File: src/rtl/motor_pkg.sv
// rtl/motor_pkg.sv - shared direction encodings, FSM state and intent types for the motor command block
package motor_pkg;

    localparam logic [1:0] DIR_FWD  = 2'b11;
    localparam logic [1:0] DIR_REV  = 2'b00;
    localparam logic [1:0] DIR_HALT = 2'b01;

    typedef enum logic [1:0] {
        ST_HALT,
        ST_FWD,
        ST_REV,
        ST_DEAD
    } state_e;

    typedef enum logic [1:0] {
        INT_HALT,
        INT_FWD,
        INT_REV
    } intent_e;

    function automatic logic [1:0] dir_of_state(input state_e s);
        case (s)
            ST_FWD:  return DIR_FWD;
            ST_REV:  return DIR_REV;
            default: return DIR_HALT;
        endcase
    endfunction

    // Contradictory requests resolve to halt, never to a direction.
    function automatic intent_e decode_intent(input logic fwd, input logic rev);
        if (fwd && !rev) return INT_FWD;
        if (rev && !fwd) return INT_REV;
        return INT_HALT;
    endfunction

endpackage

File: src/rtl/motor_debounce.sv
// rtl/motor_debounce.sv - 2-flop synchronizer followed by a stability counter for one raw input
module motor_debounce #(
    parameter int DEB_CYCLES = 500
) (
    input  logic clk_100kHz,
    input  logic rst,
    input  logic din,
    output logic deb_o
);

    localparam int CNT_W = (DEB_CYCLES > 1) ? $clog2(DEB_CYCLES) : 1;
    localparam logic [CNT_W-1:0] CNT_LAST = CNT_W'(DEB_CYCLES - 1);

    logic             sync1_q, sync1_d;
    logic             sync2_q, sync2_d;
    logic             deb_q, deb_d;
    logic [CNT_W-1:0] cnt_q, cnt_d;

    // The counter tallies consecutive samples that disagree with the held value;
    // the last one of DEB_CYCLES flips the output, so it never exceeds CNT_LAST.
    always_comb begin
        sync1_d = din;
        sync2_d = sync1_q;
        deb_d   = deb_q;
        cnt_d   = cnt_q;
        if (sync2_q == deb_q) begin
            cnt_d = '0;
        end else if (cnt_q == CNT_LAST) begin
            deb_d = sync2_q;
            cnt_d = '0;
        end else begin
            cnt_d = cnt_q + 1'b1;
        end
    end

    always_ff @(posedge clk_100kHz or posedge rst) begin
        if (rst) begin
            sync1_q <= 1'b0;
            sync2_q <= 1'b0;
            deb_q   <= 1'b0;
            cnt_q   <= '0;
        end else begin
            sync1_q <= sync1_d;
            sync2_q <= sync2_d;
            deb_q   <= deb_d;
            cnt_q   <= cnt_d;
        end
    end

    assign deb_o = deb_q;

endmodule

File: src/rtl/motor_cmd_ctrl.sv
// rtl/motor_cmd_ctrl.sv - debounced fwd/rev motor command FSM with reversal dead time; MOTOR_WATCHDOG_EN adds a keepalive watchdog
module motor_cmd_ctrl
    import motor_pkg::*;
#(
    parameter int DEB_CYCLES  = 500,
    parameter int DEAD_CYCLES = 20000,
    parameter int WDT_CYCLES  = 100000
) (
    input  logic       clk_100kHz,
    input  logic       rst,
    input  logic       fwd_req,
    input  logic       rev_req,
    input  logic       kick,
    output logic [1:0] direction,
    output logic       dead_active,
    output logic       wdt_trip
);

    localparam int DEAD_W = (DEAD_CYCLES > 1) ? $clog2(DEAD_CYCLES) : 1;
    localparam logic [DEAD_W-1:0] DEAD_LOAD = DEAD_W'(DEAD_CYCLES - 1);

    logic              fwd_deb, rev_deb;
    intent_e           intent;
    state_e            state_q, state_d;
    logic              target_rev_q, target_rev_d;
    logic [DEAD_W-1:0] dead_cnt_q, dead_cnt_d;
    logic [1:0]        direction_q, direction_d;
    logic              dead_active_q, dead_active_d;
    logic              wdt_expired;
    logic              lockout;

    motor_debounce #(.DEB_CYCLES(DEB_CYCLES)) u_deb_fwd (
        .clk_100kHz (clk_100kHz),
        .rst        (rst),
        .din        (fwd_req),
        .deb_o      (fwd_deb)
    );

    motor_debounce #(.DEB_CYCLES(DEB_CYCLES)) u_deb_rev (
        .clk_100kHz (clk_100kHz),
        .rst        (rst),
        .din        (rev_req),
        .deb_o      (rev_deb)
    );

    always_comb begin
        intent        = decode_intent(fwd_deb, rev_deb);
        state_d       = state_q;
        target_rev_d  = target_rev_q;
        dead_cnt_d    = dead_cnt_q;
        direction_d   = dir_of_state(state_q);
        dead_active_d = (state_q == ST_DEAD);
        case (state_q)
            ST_HALT: begin
                if (!lockout && intent == INT_FWD)      state_d = ST_FWD;
                else if (!lockout && intent == INT_REV) state_d = ST_REV;
            end
            ST_FWD: begin
                if (wdt_expired || intent == INT_HALT) begin
                    state_d = ST_HALT;
                end else if (intent == INT_REV) begin
                    state_d      = ST_DEAD;
                    target_rev_d = 1'b1;
                    dead_cnt_d   = DEAD_LOAD;
                end
            end
            ST_REV: begin
                if (wdt_expired || intent == INT_HALT) begin
                    state_d = ST_HALT;
                end else if (intent == INT_FWD) begin
                    state_d      = ST_DEAD;
                    target_rev_d = 1'b0;
                    dead_cnt_d   = DEAD_LOAD;
                end
            end
            ST_DEAD: begin
                // Exit goes through HALT so intent is re-read only after the full dead time.
                if (dead_cnt_q == '0) state_d = ST_HALT;
                else                  dead_cnt_d = dead_cnt_q - 1'b1;
            end
            default: state_d = ST_HALT;
        endcase
    end

    always_ff @(posedge clk_100kHz or posedge rst) begin
        if (rst) begin
            state_q       <= ST_HALT;
            target_rev_q  <= 1'b0;
            dead_cnt_q    <= '0;
            direction_q   <= DIR_HALT;
            dead_active_q <= 1'b0;
        end else begin
            state_q       <= state_d;
            target_rev_q  <= target_rev_d;
            dead_cnt_q    <= dead_cnt_d;
            direction_q   <= direction_d;
            dead_active_q <= dead_active_d;
        end
    end

    assign direction   = direction_q;
    assign dead_active = dead_active_q;

`ifdef MOTOR_WATCHDOG_EN
    localparam int WDT_W = (WDT_CYCLES > 1) ? $clog2(WDT_CYCLES) : 1;
    localparam logic [WDT_W-1:0] WDT_LOAD = WDT_W'(WDT_CYCLES - 1);

    logic             kick_deb;
    logic             kick_prev_q, kick_prev_d;
    logic             trip_q, trip_d;
    logic [WDT_W-1:0] wdt_cnt_q, wdt_cnt_d;
    logic             moving, entering;

    motor_debounce #(.DEB_CYCLES(DEB_CYCLES)) u_deb_kick (
        .clk_100kHz (clk_100kHz),
        .rst        (rst),
        .din        (kick),
        .deb_o      (kick_deb)
    );

    assign moving      = (state_q == ST_FWD) || (state_q == ST_REV);
    assign wdt_expired = moving && (wdt_cnt_q == '0);
    assign lockout     = trip_q;

    always_comb begin
        entering    = ((state_d == ST_FWD) || (state_d == ST_REV)) && (state_d != state_q);
        kick_prev_d = kick_deb;
        wdt_cnt_d   = wdt_cnt_q;
        trip_d      = trip_q;
        if ((kick_deb && !kick_prev_q) || entering) wdt_cnt_d = WDT_LOAD;
        else if (moving && wdt_cnt_q != '0)         wdt_cnt_d = wdt_cnt_q - 1'b1;
        if (wdt_expired)              trip_d = 1'b1;
        else if (intent == INT_HALT)  trip_d = 1'b0;
    end

    always_ff @(posedge clk_100kHz or posedge rst) begin
        if (rst) begin
            kick_prev_q <= 1'b0;
            trip_q      <= 1'b0;
            wdt_cnt_q   <= WDT_LOAD;
        end else begin
            kick_prev_q <= kick_prev_d;
            trip_q      <= trip_d;
            wdt_cnt_q   <= wdt_cnt_d;
        end
    end

    assign wdt_trip = trip_q;
`else
    localparam int UNUSED_WDT_CYCLES = WDT_CYCLES;
    logic unused_kick;

    assign unused_kick = kick;
    assign wdt_expired = 1'b0;
    assign lockout     = 1'b0;
    assign wdt_trip    = 1'b0;
`endif

endmodule

File: config.mk
export PLATFORM = ihp-sg13g2
export DESIGN_NAME = motor_cmd_ctrl
export DESIGN_NICKNAME = d
export VERILOG_FILES = /design/src/rtl/motor_pkg.sv /design/src/rtl/motor_debounce.sv /design/src/rtl/motor_cmd_ctrl.sv
export SDC_FILE = /design/constraint.sdc
export NUM_CORES = 1
export LEC_CHECK = 0
export ABC_AREA = 1
export ABC_CLOCK_PERIOD_IN_PS = 2670
export BUFFER_PORTS_ARGS = -buffer_cell sg13g2_buf_2
export CAP_MARGIN = 20
export CELL_PAD_IN_SITES_DETAIL_PLACEMENT = 1
export CELL_PAD_IN_SITES_GLOBAL_PLACEMENT = 2
export CORE_ASPECT_RATIO = 1.2
export CORE_MARGIN = 22
export CORE_UTILIZATION = 40
export DETAILED_ROUTE_END_ITERATION = 6
export GPL_ROUTABILITY_DRIVEN = 0
export PLACE_DENSITY_LB_ADDON = 0.1
export SYNTH_ARGS = -nofsm -noshare
export SYNTH_HDL_FRONTEND = slang
export SYNTH_SLANG_ARGS = --single-unit
File: constraint.sdc
create_clock -name clk_100kHz -period 2.67 [get_ports clk_100kHz]
set_input_delay 0.1335 -clock clk_100kHz [delete_from_list [all_inputs] [get_ports clk_100kHz]]
set_output_delay 0.1335 -clock clk_100kHz [all_outputs]
set_load 0.005 [all_outputs]
==> run_summary.xml, run 1 <==
<?xml version="1.0" encoding="UTF-8"?>
<metrics>
  <group name="critical_path">
    <metric name="path_class" unit="">register to register</metric>
    <metric name="worst_setup_ep_type" unit="">register</metric>
    <metric name="worst-endpoint-arrival" unit="ns">2.18</metric>
    <metric name="crit_required" unit="ns">2.78</metric>
    <metric name="startpoint_type" unit="">register</metric>
    <metric name="worstRegToRegCells" unit="">11</metric>
    <metric name="critical_path_peak_fanout" unit="">8</metric>
  </group>
  <group name="placement">
    <metric name="place_inst" unit="">269</metric>
    <metric name="place_ws" unit="ns">0.572</metric>
    <metric name="place.port_buffers" unit="">6</metric>
    <metric name="placed_cell_area" unit="µm²">3960</metric>
    <metric name="hpwl" unit="µm">4330</metric>
  </group>
  <group name="pwr">
    <metric name="power_density" unit="nW/µm²">289</metric>
    <metric name="worst_vdd_ir" unit="mV">1.96</metric>
    <metric name="static_leakage" unit="nW">318</metric>
  </group>
  <group name="synth">
    <metric name="synth_comb_area_leader" unit="">simple AND/OR/NAND/NOR gates</metric>
    <metric name="synth-xor-area-share" unit="">0.0224</metric>
    <metric name="syn_inst" unit="">257</metric>
    <metric name="yosys_warnings" unit="">1</metric>
    <metric name="postSynthRegisterBits" unit="">44</metric>
    <metric name="synth_largest_area_cell" unit="">dfrbpq_1</metric>
    <metric name="muxShareOfSynthArea" unit="">0</metric>
    <metric name="part_of_the_yosys_area_used_for_sequential_elements" unit="">0.554</metric>
    <metric name="synth-simple-area-share" unit="">0.326</metric>
    <metric name="synth_top_cell_area_share" unit="">0.554</metric>
    <metric name="synth.top_cells.by_area" unit="">dfrbpq_1, nand2_1, nand3_1</metric>
    <metric name="synth_compound_area_frac" unit="">0.0271</metric>
    <metric name="netlist-cell-type-count" unit="">22</metric>
    <metric name="syn-mean-instance-area" unit="µm²">15.1</metric>
    <metric name="mappedNetlistNets" unit="">262</metric>
    <metric name="mappedNetlistArea" unit="µm²">3890</metric>
  </group>
  <group name="timing">
    <metric name="worst_clock_skew" unit="ns">0.00541</metric>
    <metric name="fanout_violations" unit="">0</metric>
    <metric name="period_share" unit="">0.774</metric>
    <metric name="timing_worst_slew_pin_value" unit="ns">0.254</metric>
    <metric name="unrepaired_setup_endpoints_after_global_routing" unit="">no</metric>
    <metric name="final.setup.tns" unit="ns">0</metric>
    <metric name="final_critical_path_setup_slack" unit="ns">0.604</metric>
    <metric name="layout_min_cycle_time" unit="ns">2.07</metric>
    <metric name="remaining_max_slew_budget_at_the_tightest_pin" unit="">0.899</metric>
    <metric name="timing.final.hold_violations" unit="">0</metric>
    <metric name="report.final.setup_viol" unit="">0</metric>
    <metric name="max_freq" unit="GHz">0.484</metric>
    <metric name="final-max-slew-violation-count" unit="">0</metric>
  </group>
  <group name="cts">
    <metric name="post_cts.resized_instances" unit="">0</metric>
    <metric name="clock_tree.buffer_depth" unit="">2</metric>
    <metric name="tritoncts.num_buffers" unit="">9</metric>
    <metric name="cts.clk_slew.worst_paths" unit="ns">0.05</metric>
    <metric name="cts-htree-levels" unit="">3</metric>
    <metric name="clkSinkCount" unit="">44</metric>
    <metric name="cts-root-buf" unit="">buf_4</metric>
    <metric name="tritoncts" unit="">built</metric>
    <metric name="clock_latency" unit="ns">0.23</metric>
  </group>
  <group name="floorplanning">
    <metric name="dieWidth" unit="µm">134</metric>
    <metric name="design.portCount" unit="">9</metric>
    <metric name="core.rowCount" unit="">28</metric>
    <metric name="start_util" unit="">0.409</metric>
    <metric name="core_region_area" unit="µm²">9500</metric>
    <metric name="die_area" unit="µm²">20400</metric>
    <metric name="die_y" unit="µm">152</metric>
    <metric name="num_tap_cells" unit="">0</metric>
  </group>
  <group name="global_routing">
    <metric name="grt_first_pass_wirelength" unit="µm">9940</metric>
    <metric name="grt_antenna_before_repair" unit="">0</metric>
    <metric name="first_global_vias" unit="">1767</metric>
    <metric name="grtUsageTotal" unit="">0.0430</metric>
    <metric name="globalRoute.totalOverflow" unit="">0</metric>
    <metric name="grt_start_max_net_pins" unit="">9</metric>
  </group>
  <group name="status">
    <metric name="status" unit="">finished clean</metric>
  </group>
  <group name="run">
    <metric name="max_cap_viol_count" unit="">0</metric>
  </group>
  <group name="final_layout">
    <metric name="fin_area" unit="µm²">4140</metric>
    <metric name="nets" unit="">287</metric>
    <metric name="post_route_cells_drive_above_1_share" unit="">0.0810</metric>
    <metric name="area_delta_synth_final" unit="%">6.53</metric>
    <metric name="layout.cells.non_filler" unit="">284</metric>
    <metric name="seq_area" unit="µm²">2160</metric>
    <metric name="diodes" unit="">0</metric>
    <metric name="multiInputGateArea" unit="µm²">1460</metric>
    <metric name="fillerInstances" unit="">699</metric>
  </group>
  <group name="routing">
    <metric name="wl_per_cell" unit="µm">20.2</metric>
    <metric name="detail_route.vias_per_cell" unit="">5.71</metric>
    <metric name="antenna_violating_nets_post_route" unit="">0</metric>
    <metric name="routed-via-count" unit="">1623</metric>
    <metric name="drt_iter0_drc" unit="">44</metric>
    <metric name="firstDrtPassIters" unit="">4</metric>
    <metric name="totalWireLength" unit="µm">5740</metric>
    <metric name="drc" unit="">0</metric>
  </group>
  <group name="min_path">
    <metric name="timing.hold.worst.class" unit="">primary input to async pin</metric>
  </group>
</metrics>
==> layout make-up <==
cell class,count,share of cell area
Sequential cell,44,0.520
Multi-Input combinational cell,170,0.352
Inverter,37,0.0486
Timing Repair Buffer,19,0.0407
Clock buffer,9,0.0315
Clock inverter,4,0.00525
Tie cell,1,0.00175
==> state kept, by name (all words and copies together) (netlist names) <==
signal / count
dead_active: 1
dead_cnt_q: 15
direction: 2
state_q: 2
u_deb_fwd.cnt_q: 9
u_deb_fwd.deb_o: 1
u_deb_fwd.sync1_q: 1
u_deb_fwd.sync2_q: 1
u_deb_rev.cnt_q: 9
u_deb_rev.deb_o: 1
u_deb_rev.sync1_q: 1
u_deb_rev.sync2_q: 1
==> cells in the final DEF (no fill, tap or decap) <==
cell / netlist / final
nand2_1: 55 / 55
dfrbpq_1: 44 / 44
inv_1: 37 / 41
nor2_1: 31 / 31
nand3_1: 31 / 31
nor3_1: 16 / 16
buf_1: 2 / 10
buf_4: 2 / 9
buf_2: 0 / 7
nand4_1: 6 / 6
a21oi_1: 5 / 5
o21ai_1: 5 / 5
nand2_2: 3 / 3
nand2b_1: 3 / 3
xnor2_1: 3 / 3
xor2_1: 3 / 3
nor2_2: 2 / 2
nor3_2: 2 / 2
nor2b_1: 2 / 2
and2_1: 2 / 2
dlygate4sd3_1: 0 / 2
a221oi_1: 1 / 1
tielo: 1 / 1
==> critical path: stages, from the launching register on <==
cell,delay (ns)
dfrbpq_1,0.21
nor2_2,0.10
nand4_1,0.24
nor3_2,0.23
nand4_1,0.27
nor3_2,0.20
nand4_1,0.17
nand2_2,0.14
buf_2,0.16
nand2_2,0.13
nand2_1,0.06
nand2_1,0.05
==> stage by stage <==
stage                      util  power (mW)  hold WS (ns)
after floorplan               -       0.924         0.166
after global placement    0.417       0.931         0.184
after detailed placement  0.417       0.931         0.186
after CTS                 0.436        1.21         0.160
after global routing      0.436        1.23         0.180
final                     0.436        1.20         0.175
==> worst paths after layout <==
check | startpoint | end | slack (ns)
worst max-delay path | dead_cnt_q[0]$_DFFE_PP0P_ | dead_cnt_q[11]$_DFFE_PP0P_ | 0.60
worst min-delay path | rst | dead_cnt_q[12]$_DFFE_PP0P_ | 0.18
worst max register to register | dead_cnt_q[0]$_DFFE_PP0P_ | dead_cnt_q[11]$_DFFE_PP0P_ | 0.60
worst min register to register | u_deb_rev.sync1_q$_DFF_PP0_ | u_deb_rev.sync2_q$_DFF_PP0_ | 0.20
max in group asynchronous | rst | u_deb_rev.cnt_q[7]$_DFF_PP0_ | 2.02
min in group clk_100kHz | u_deb_rev.sync1_q$_DFF_PP0_ | u_deb_rev.sync2_q$_DFF_PP0_ | 0.20
==> repair_timing <==
action,4_1_cts,5_1_grt
endpoints found under the hold margin,2,0
setup buffers,0,0
hold buffers,2,0
==> routing by layer <==
layer / track usage / wire (µm)
Metal5: 0 / 0
Metal4: 0 / 23
Metal3: 0.0611 / 2250
Metal2: 0.117 / 3470
==> power breakdown <==
| group | switching (mW) | internal (mW) |
|---|---|---|
| Clock | 0.148 | 0.128 |
| Sequential | 0.00285 | 0.896 |
| Combinational | 0.0152 | 0.00714 |
| Total | 0.166 | 1.03 |
==> Yosys cell counts <==
master,count
nand2b_1,3
tielo,1
o21ai_1,5
dfrbpq_1,44
nor3_1,16
inv_1,37
nor3_2,2
nand3_1,31
nor2_2,2
nor2_1,31
buf_8,1
and2_1,2
nand2_1,55
buf_4,2
xor2_1,3
buf_1,2
nand4_1,6
nor2b_1,2
nand2_2,3
a221oi_1,1
xnor2_1,3
a21oi_1,5
==> cell families after synthesis <==
logic type      Yosys count
compound gates           11
buf+inv                  42
flops                    44
xor+xnor                  6
other cells               1
simple gates            153
(Power assumes the default switching activity.)
==> inputs of run 2 (changes only) <==
--- a/config.mk
+++ b/config.mk
@@ -6,7 +6,7 @@
 export NUM_CORES = 1
 export LEC_CHECK = 0
 export ABC_AREA = 1
-export ABC_CLOCK_PERIOD_IN_PS = 2670
+export ABC_CLOCK_PERIOD_IN_PS = 1970
 export BUFFER_PORTS_ARGS = -buffer_cell sg13g2_buf_2
 export CAP_MARGIN = 20
 export CELL_PAD_IN_SITES_DETAIL_PLACEMENT = 1
==> constraint.sdc (replaced) <==
create_clock -name clk_100kHz -period 1.97 [get_ports clk_100kHz]
set_input_delay 0.0985 -clock clk_100kHz [delete_from_list [all_inputs] [get_ports clk_100kHz]]
set_output_delay 0.0985 -clock clk_100kHz [all_outputs]
set_load 0.005 [all_outputs]
==> run 2 against run 1 <==
Register-to-register slack lost 0.30 ns. Final area rose by 0.70%. Final cell count up 1.4%. Worst setup slack worse by 0.30 ns. Combinational power up 34%. Clock skew is 0.0031 ns lower. Sequential cell count did not move. Highest routed layer unchanged. Utilization rose by 0.31 points. Non-clock buffer count grew 4. Global-route usage about the same. Largest cell class unchanged.
==> run_summary.xml, run 2 (synthesized netlist as in run 1, its figures left out) <==
<?xml version="1.0" encoding="UTF-8"?>
<metrics>
  <group name="timing">
    <metric name="layout_min_cycle_time" unit="ns">1.67</metric>
    <metric name="period_share" unit="">0.846</metric>
    <metric name="fanout_violations" unit="">0</metric>
    <metric name="final-max-slew-violation-count" unit="">0</metric>
    <metric name="timing.final.hold_violations" unit="">0</metric>
    <metric name="final.setup.tns" unit="ns">0</metric>
    <metric name="timing_worst_slew_pin_value" unit="ns">0.228</metric>
    <metric name="report.final.setup_viol" unit="">0</metric>
    <metric name="max_freq" unit="GHz">0.600</metric>
    <metric name="remaining_max_slew_budget_at_the_tightest_pin" unit="">0.909</metric>
    <metric name="unrepaired_setup_endpoints_after_global_routing" unit="">no</metric>
    <metric name="worst_clock_skew" unit="ns">0.00235</metric>
  </group>
  <group name="critical_path">
    <metric name="crit_required" unit="ns">2.08</metric>
    <metric name="crit_chain" unit="">nor2_2 &gt; nand4_1 &gt; nor3_2 &gt; nand4_1 &gt; nor3_2 &gt; nand4_1 &gt; buf_1 &gt; nand2_1 &gt; nand2_1 &gt; nand2_1 &gt; nand2_1</metric>
    <metric name="critical_path_peak_fanout" unit="">8</metric>
    <metric name="path_class" unit="">register to register</metric>
    <metric name="slowest_delay" unit="ns">0.21</metric>
    <metric name="startpoint_type" unit="">register</metric>
    <metric name="worst_path_cell_with_the_longest_stage_delay" unit="">dfrbpq_1</metric>
    <metric name="worst-endpoint-arrival" unit="ns">1.78</metric>
    <metric name="worst_setup_ep_type" unit="">register</metric>
    <metric name="top_cell_by_count_worst_path" unit="">nand2_1</metric>
  </group>
  <group name="floorplanning">
    <metric name="die_area" unit="µm²">20400</metric>
    <metric name="start_util" unit="">0.409</metric>
    <metric name="design.portCount" unit="">9</metric>
    <metric name="dieWidth" unit="µm">134</metric>
    <metric name="num_tap_cells" unit="">0</metric>
    <metric name="die_y" unit="µm">152</metric>
    <metric name="core_region_area" unit="µm²">9500</metric>
    <metric name="core.rowCount" unit="">28</metric>
  </group>
  <group name="final_layout">
    <metric name="reg.largest.list" unit="">dead_cnt_q (15), u_deb_fwd.cnt_q (9), u_deb_rev.cnt_q (9)</metric>
    <metric name="area_delta_synth_final" unit="%">7.28</metric>
    <metric name="post_route_cells_drive_above_1_share" unit="">0.0799</metric>
    <metric name="fin_area" unit="µm²">4170</metric>
    <metric name="nets" unit="">291</metric>
    <metric name="largest_reg_flops" unit="">15</metric>
    <metric name="layout.cells.most_common_list" unit="">nand2_1, dfrbpq_1, inv_1, nor2_1, nand3_1</metric>
    <metric name="leading_cell_type_in_the_layout_fill_and_taps_excluded" unit="">nand2_1</metric>
    <metric name="largest_register" unit="">dead_cnt_q</metric>
    <metric name="final_util" unit="">0.439</metric>
    <metric name="diodes" unit="">0</metric>
  </group>
  <group name="global_routing">
    <metric name="first_global_vias" unit="">1771</metric>
    <metric name="grtUsageTotal" unit="">0.0426</metric>
    <metric name="grt_first_pass_wirelength" unit="µm">9850</metric>
    <metric name="grt_start_max_net_pins" unit="">9</metric>
    <metric name="grt_antenna_before_repair" unit="">0</metric>
    <metric name="globalRoute.totalOverflow" unit="">0</metric>
  </group>
  <group name="routing">
    <metric name="drt_iter0_drc" unit="">56</metric>
    <metric name="firstDrtPassIters" unit="">4</metric>
    <metric name="antenna_violating_nets_post_route" unit="">0</metric>
    <metric name="drc" unit="">0</metric>
    <metric name="detail_route.vias_per_cell" unit="">5.73</metric>
    <metric name="totalWireLength" unit="µm">5760</metric>
    <metric name="wl_per_cell" unit="µm">20.0</metric>
    <metric name="routed-via-count" unit="">1650</metric>
  </group>
  <group name="cts">
    <metric name="cts.clk_slew.worst_paths" unit="ns">0.05</metric>
    <metric name="post-cts-setup-buffer-count" unit="">0</metric>
    <metric name="clock_latency" unit="ns">0.22</metric>
    <metric name="cts-hold-fix-buffers" unit="">2</metric>
    <metric name="tritoncts" unit="">built</metric>
    <metric name="clkSinkCount" unit="">44</metric>
    <metric name="cts-root-buf" unit="">buf_4</metric>
    <metric name="clock_tree.buffer_depth" unit="">2</metric>
    <metric name="post_cts.resized_instances" unit="">0</metric>
    <metric name="tritoncts.num_buffers" unit="">9</metric>
    <metric name="cts-htree-levels" unit="">3</metric>
  </group>
  <group name="run">
    <metric name="max_cap_viol_count" unit="">0</metric>
  </group>
  <group name="status">
    <metric name="status" unit="">finished clean</metric>
  </group>
  <group name="pwr">
    <metric name="static_leakage" unit="nW">319</metric>
    <metric name="worst_vdd_ir" unit="mV">2.14</metric>
    <metric name="power_density" unit="nW/µm²">389</metric>
  </group>
  <group name="placement">
    <metric name="place.port_buffers" unit="">6</metric>
    <metric name="hpwl" unit="µm">4350</metric>
    <metric name="placed_cell_area" unit="µm²">3990</metric>
  </group>
  <group name="min_path">
    <metric name="timing.hold.worst.class" unit="">primary input to async pin</metric>
  </group>
</metrics>
## run 2: cell types whose count changed in the layout (fill, tap and decap cells not counted)
cell	delta
buf_1	+4
## run 2: per-stage QoR
stage	hold WS, ns	total power [mW]	std cells	setup WS (ns)
5_1_grt	0.216	1.67	288	0.0396
2_1_floorplan	0.131	1.25	257	0.339
4_1_cts	0.211	1.64	288	0.251
3_3_place_gp	0.190	1.26	273	0.271
3_5_place_dp	0.191	1.26	273	0.262
6_report	0.203	1.62	288	0.304
## run 2: final timing paths
kind,from,end,slack (ns),cells after the start
max,dead_cnt_q[0]$_DFFE_PP0P_,state_q[1]$_DFFE_PP0P_,0.30,11
min,rst,u_deb_rev.sync1_q$_DFF_PP0_,0.20,2
max reg2reg,dead_cnt_q[0]$_DFFE_PP0P_,state_q[1]$_DFFE_PP0P_,0.30,11
min reg2reg,u_deb_fwd.sync1_q$_DFF_PP0_,u_deb_fwd.sync2_q$_DFF_PP0_,0.21,0
max in group asynchronous,rst,dead_cnt_q[3]$_DFFE_PP0P_,1.35,4
min in group clk_100kHz,u_deb_fwd.sync1_q$_DFF_PP0_,u_deb_fwd.sync2_q$_DFF_PP0_,0.21,0
## run 2: per-layer routing
layer / global-route usage / share of wire / routed length (µm) / vias to the layer above
Metal5: 0 / 0 / 0 / -
Metal2: 0.112 / 0.56 / 3220 / 719
Metal4: 0 / 0.020 / 113 / 0
Metal1: - / - / - / 915
Metal3: 0.0636 / 0.42 / 2420 / 16
## run 2: cell type report
cell class | count | area, µm²
tie cells | 1 | 7.26
inverters | 37 | 201
repair buffers | 23 | 198
fillers | 679 | 5330
clock buffers | 9 | 131
flip-flops and latches | 44 | 2160
clock inverters | 4 | 21.8
multi-input cells | 170 | 1460
## run 2: power by group
part	internal, mW	switching (mW)	total [mW]
clock	0.174	0.200	0.375
sequential	1.21	0.00409	1.22
combinational	0.00996	0.0202	0.0301
## run 2: worst max-delay path: cells and delay by family, from the launching register on
kind	cells	cell delay [ns]
DFF	1	0.21
and+or+nand+nor	10	1.13
buffers and inverters	1	0.20
==> inputs of run 3 (changes only) <==
--- a/config.mk
+++ b/config.mk
@@ -6,7 +6,7 @@
 export NUM_CORES = 1
 export LEC_CHECK = 0
 export ABC_AREA = 1
-export ABC_CLOCK_PERIOD_IN_PS = 1970
+export ABC_CLOCK_PERIOD_IN_PS = 1640
 export BUFFER_PORTS_ARGS = -buffer_cell sg13g2_buf_2
 export CAP_MARGIN = 20
 export CELL_PAD_IN_SITES_DETAIL_PLACEMENT = 1
==> constraint.sdc (replaced) <==
create_clock -name clk_100kHz -period 1.64 [get_ports clk_100kHz]
set_input_delay 0.082 -clock clk_100kHz [delete_from_list [all_inputs] [get_ports clk_100kHz]]
set_output_delay 0.082 -clock clk_100kHz [all_outputs]
set_load 0.005 [all_outputs]
==> run 3 against run 2 <==
Power rose by 20%. Maximum frequency rose by 6.4%. Critical path depth did not move. Sequential share of layout area fell by 2.1 points. Utilization rose by 1.9 points. Die area did not move. Sequential cell count did not move. Register-to-register slack got worse by 0.23 ns. Hold slack improved by 0.0048 ns. Routed wire length rose by 2.5%. Via count rose by 2.0%. Critical path type unchanged. Largest power group unchanged.
==> run_summary.xml, run 3 (synthesized netlist as in run 1, its figures left out) <==
<?xml version="1.0" encoding="UTF-8"?>
<metrics>
  <group name="floorplanning">
    <metric name="num_tap_cells" unit="">0</metric>
    <metric name="die_area" unit="µm²">20400</metric>
    <metric name="design.portCount" unit="">9</metric>
    <metric name="core_region_area" unit="µm²">9500</metric>
    <metric name="die_y" unit="µm">152</metric>
    <metric name="dieWidth" unit="µm">134</metric>
    <metric name="start_util" unit="">0.409</metric>
    <metric name="core.rowCount" unit="">28</metric>
  </group>
  <group name="global_routing">
    <metric name="grt_antenna_before_repair" unit="">0</metric>
    <metric name="grtUsageTotal" unit="">0.0436</metric>
    <metric name="first_global_vias" unit="">1836</metric>
    <metric name="globalRoute.totalOverflow" unit="">0</metric>
    <metric name="grt_first_pass_wirelength" unit="µm">10100</metric>
    <metric name="grt_start_max_net_pins" unit="">9</metric>
  </group>
  <group name="final_layout">
    <metric name="nets" unit="">304</metric>
    <metric name="layout.cells.most_common_list" unit="">nand2_1, dfrbpq_1, inv_1, nor2_1, nand3_1</metric>
    <metric name="largest_reg_flops" unit="">15</metric>
    <metric name="area_delta_synth_final" unit="%">12.0</metric>
    <metric name="diodes" unit="">0</metric>
    <metric name="leading_cell_type_in_the_layout_fill_and_taps_excluded" unit="">nand2_1</metric>
    <metric name="fin_area" unit="µm²">4360</metric>
    <metric name="largest_register" unit="">dead_cnt_q</metric>
    <metric name="post_route_cells_drive_above_1_share" unit="">0.136</metric>
    <metric name="reg.largest.list" unit="">dead_cnt_q (15), u_deb_fwd.cnt_q (9), u_deb_rev.cnt_q (9)</metric>
    <metric name="fillerInstances" unit="">686</metric>
    <metric name="final_util" unit="">0.459</metric>
  </group>
  <group name="timing">
    <metric name="max_freq" unit="GHz">0.639</metric>
    <metric name="final-max-slew-violation-count" unit="">0</metric>
    <metric name="unrepaired_setup_endpoints_after_global_routing" unit="">yes</metric>
    <metric name="fanout_violations" unit="">0</metric>
    <metric name="worst_clock_skew" unit="ns">0.00631</metric>
    <metric name="final.hold.worst_slack" unit="ns">0.208</metric>
    <metric name="report.final.setup_viol" unit="">0</metric>
    <metric name="timing_worst_slew_pin_value" unit="ns">0.247</metric>
    <metric name="remaining_max_slew_budget_at_the_tightest_pin" unit="">0.901</metric>
    <metric name="period_share" unit="">0.955</metric>
    <metric name="timing.final.hold_violations" unit="">0</metric>
    <metric name="layout_min_cycle_time" unit="ns">1.57</metric>
  </group>
  <group name="critical_path">
    <metric name="startpoint_type" unit="">register</metric>
    <metric name="worst_setup_ep_type" unit="">register</metric>
    <metric name="worst-endpoint-arrival" unit="ns">1.68</metric>
    <metric name="crit_required" unit="ns">1.75</metric>
    <metric name="critical_path_peak_fanout" unit="">7</metric>
    <metric name="path_class" unit="">register to register</metric>
  </group>
  <group name="pwr">
    <metric name="sw_frac_of_total" unit="">0.137</metric>
    <metric name="static_leakage" unit="nW">306</metric>
    <metric name="switching_power" unit="µW">268</metric>
    <metric name="worst_vdd_ir" unit="mV">3.48</metric>
    <metric name="intPower" unit="mW">1.68</metric>
    <metric name="comb_power_share" unit="">0.018</metric>
    <metric name="power_density" unit="nW/µm²">447</metric>
    <metric name="clock_power_share" unit="">0.230</metric>
    <metric name="share_seq_of_total_power" unit="">0.751</metric>
  </group>
  <group name="cts">
    <metric name="clock_latency" unit="ns">0.23</metric>
    <metric name="cts.clk_slew.worst_paths" unit="ns">0.05</metric>
    <metric name="tritoncts.num_buffers" unit="">9</metric>
    <metric name="cts-root-buf" unit="">buf_4</metric>
    <metric name="clock_tree.buffer_depth" unit="">2</metric>
    <metric name="cts-htree-levels" unit="">3</metric>
    <metric name="tritoncts" unit="">built</metric>
    <metric name="clkSinkCount" unit="">44</metric>
  </group>
  <group name="routing">
    <metric name="antenna_violating_nets_post_route" unit="">0</metric>
    <metric name="drc" unit="">0</metric>
    <metric name="drt_iter0_drc" unit="">63</metric>
    <metric name="firstDrtPassIters" unit="">4</metric>
    <metric name="detail_route.vias_per_cell" unit="">5.59</metric>
    <metric name="totalWireLength" unit="µm">5900</metric>
    <metric name="wl_per_cell" unit="µm">19.6</metric>
    <metric name="routed-via-count" unit="">1683</metric>
  </group>
  <group name="placement">
    <metric name="hpwl" unit="µm">4300</metric>
    <metric name="placed_cell_area" unit="µm²">4020</metric>
    <metric name="place.port_buffers" unit="">6</metric>
  </group>
  <group name="min_path">
    <metric name="timing.hold.worst.class" unit="">register to register</metric>
  </group>
  <group name="status">
    <metric name="status" unit="">finished clean</metric>
  </group>
  <group name="run">
    <metric name="max_cap_viol_count" unit="">0</metric>
  </group>
</metrics>
## run 3: changes by cell type in the layout (fill, tap and decap cells not counted)
cell	delta
nand2_1	-12
nand2_2	+12
buf_1	+9
buf_8	+2
dfrbpq_1	-2
dfrbpq_2	+2
buf_2	+1
buf_4	+1
## run 3: stage by stage
step | total power, mW | std cells | worst slack [ns] | setup TNS (ns)
CTS | 1.97 | 291 | 0.109 | 0
detailed placement | 1.52 | 276 | 0.133 | 0
finish | 1.95 | 301 | 0.0739 | 0
global route | 2.02 | 301 | -0.0633 | -0.715
global placement | 1.52 | 276 | 0.147 | 0
floorplan | 1.50 | 257 | 0.00920 | 0
## run 3: final cells by class
class / count / area [µm²] / share of cell area
Clock buffer: 9 / 131 / 0.0300
Clock inverter: 4 / 21.8 / 0.00500
Inverter: 37 / 201 / 0.0462
Multi-Input combinational cell: 170 / 1500 / 0.345
Sequential cell: 44 / 2160 / 0.496
Tie cell: 1 / 7.26 / 0.00167
Timing Repair Buffer: 36 / 334 / 0.0766
## run 3: critical path, cell delays in order (launching register included)
cell and delay, ns:
dfrbpq_2 0.20, nor2_2 0.07, nand4_1 0.15, nor3_2 0.13, nand4_1 0.20, nor3_2 0.14, nand4_1 0.18, nand2_2 0.14
nand2_2 0.08, buf_8 0.10, nand2_2 0.03, nand2_2 0.04
## run 3: routing by layer
layer	GRT usage	share of wire	vias to the layer above	wire length (µm)
Metal1	-	-	946	-
Metal5	0	0	-	0
Metal4	0	0.0076	0	45
Metal2	0.113	0.59	729	3460
Metal3	0.0664	0.41	8	2400
## run 3: path summary, 6_finish.rpt
kind | startpoint | end | slack, ns | depth (start not counted)
max in group asynchronous | rst | u_deb_fwd.cnt_q[0]$_DFF_PP0_ | 0.96 | 4
min in group asynchronous | rst | u_deb_rev.sync1_q$_DFF_PP0_ | 0.23 | 2
setup / recovery | dead_cnt_q[1]$_DFFE_PP0P_ | dead_cnt_q[4]$_DFFE_PP0P_ | 0.07 | 11
setup reg to reg | dead_cnt_q[1]$_DFFE_PP0P_ | dead_cnt_q[4]$_DFFE_PP0P_ | 0.07 | 11
hold reg to reg | u_deb_fwd.sync1_q$_DFF_PP0_ | u_deb_fwd.sync2_q$_DFF_PP0_ | 0.21 | 0
hold / removal | u_deb_fwd.sync1_q$_DFF_PP0_ | u_deb_fwd.sync2_q$_DFF_PP0_ | 0.21 | 0
## run 3: power groups by stage
stage	Clock (mW)	Sequential, mW	Combinational [mW]
floorplan	0	1.48	0.0221
global placement	0	1.48	0.0337
detailed placement	0	1.48	0.0341
CTS	0.470	1.46	0.0372
global route	0.513	1.46	0.0416
finish	0.448	1.46	0.0360
## run 3: timing repair
item / in CTS / in global routing
hold buffers: 2 / 0
setup buffers: 0 / 10
gates resized for setup: 0 / 16
endpoints found under the hold margin: 2 / 0
endpoints found under the setup margin: 0 / 13
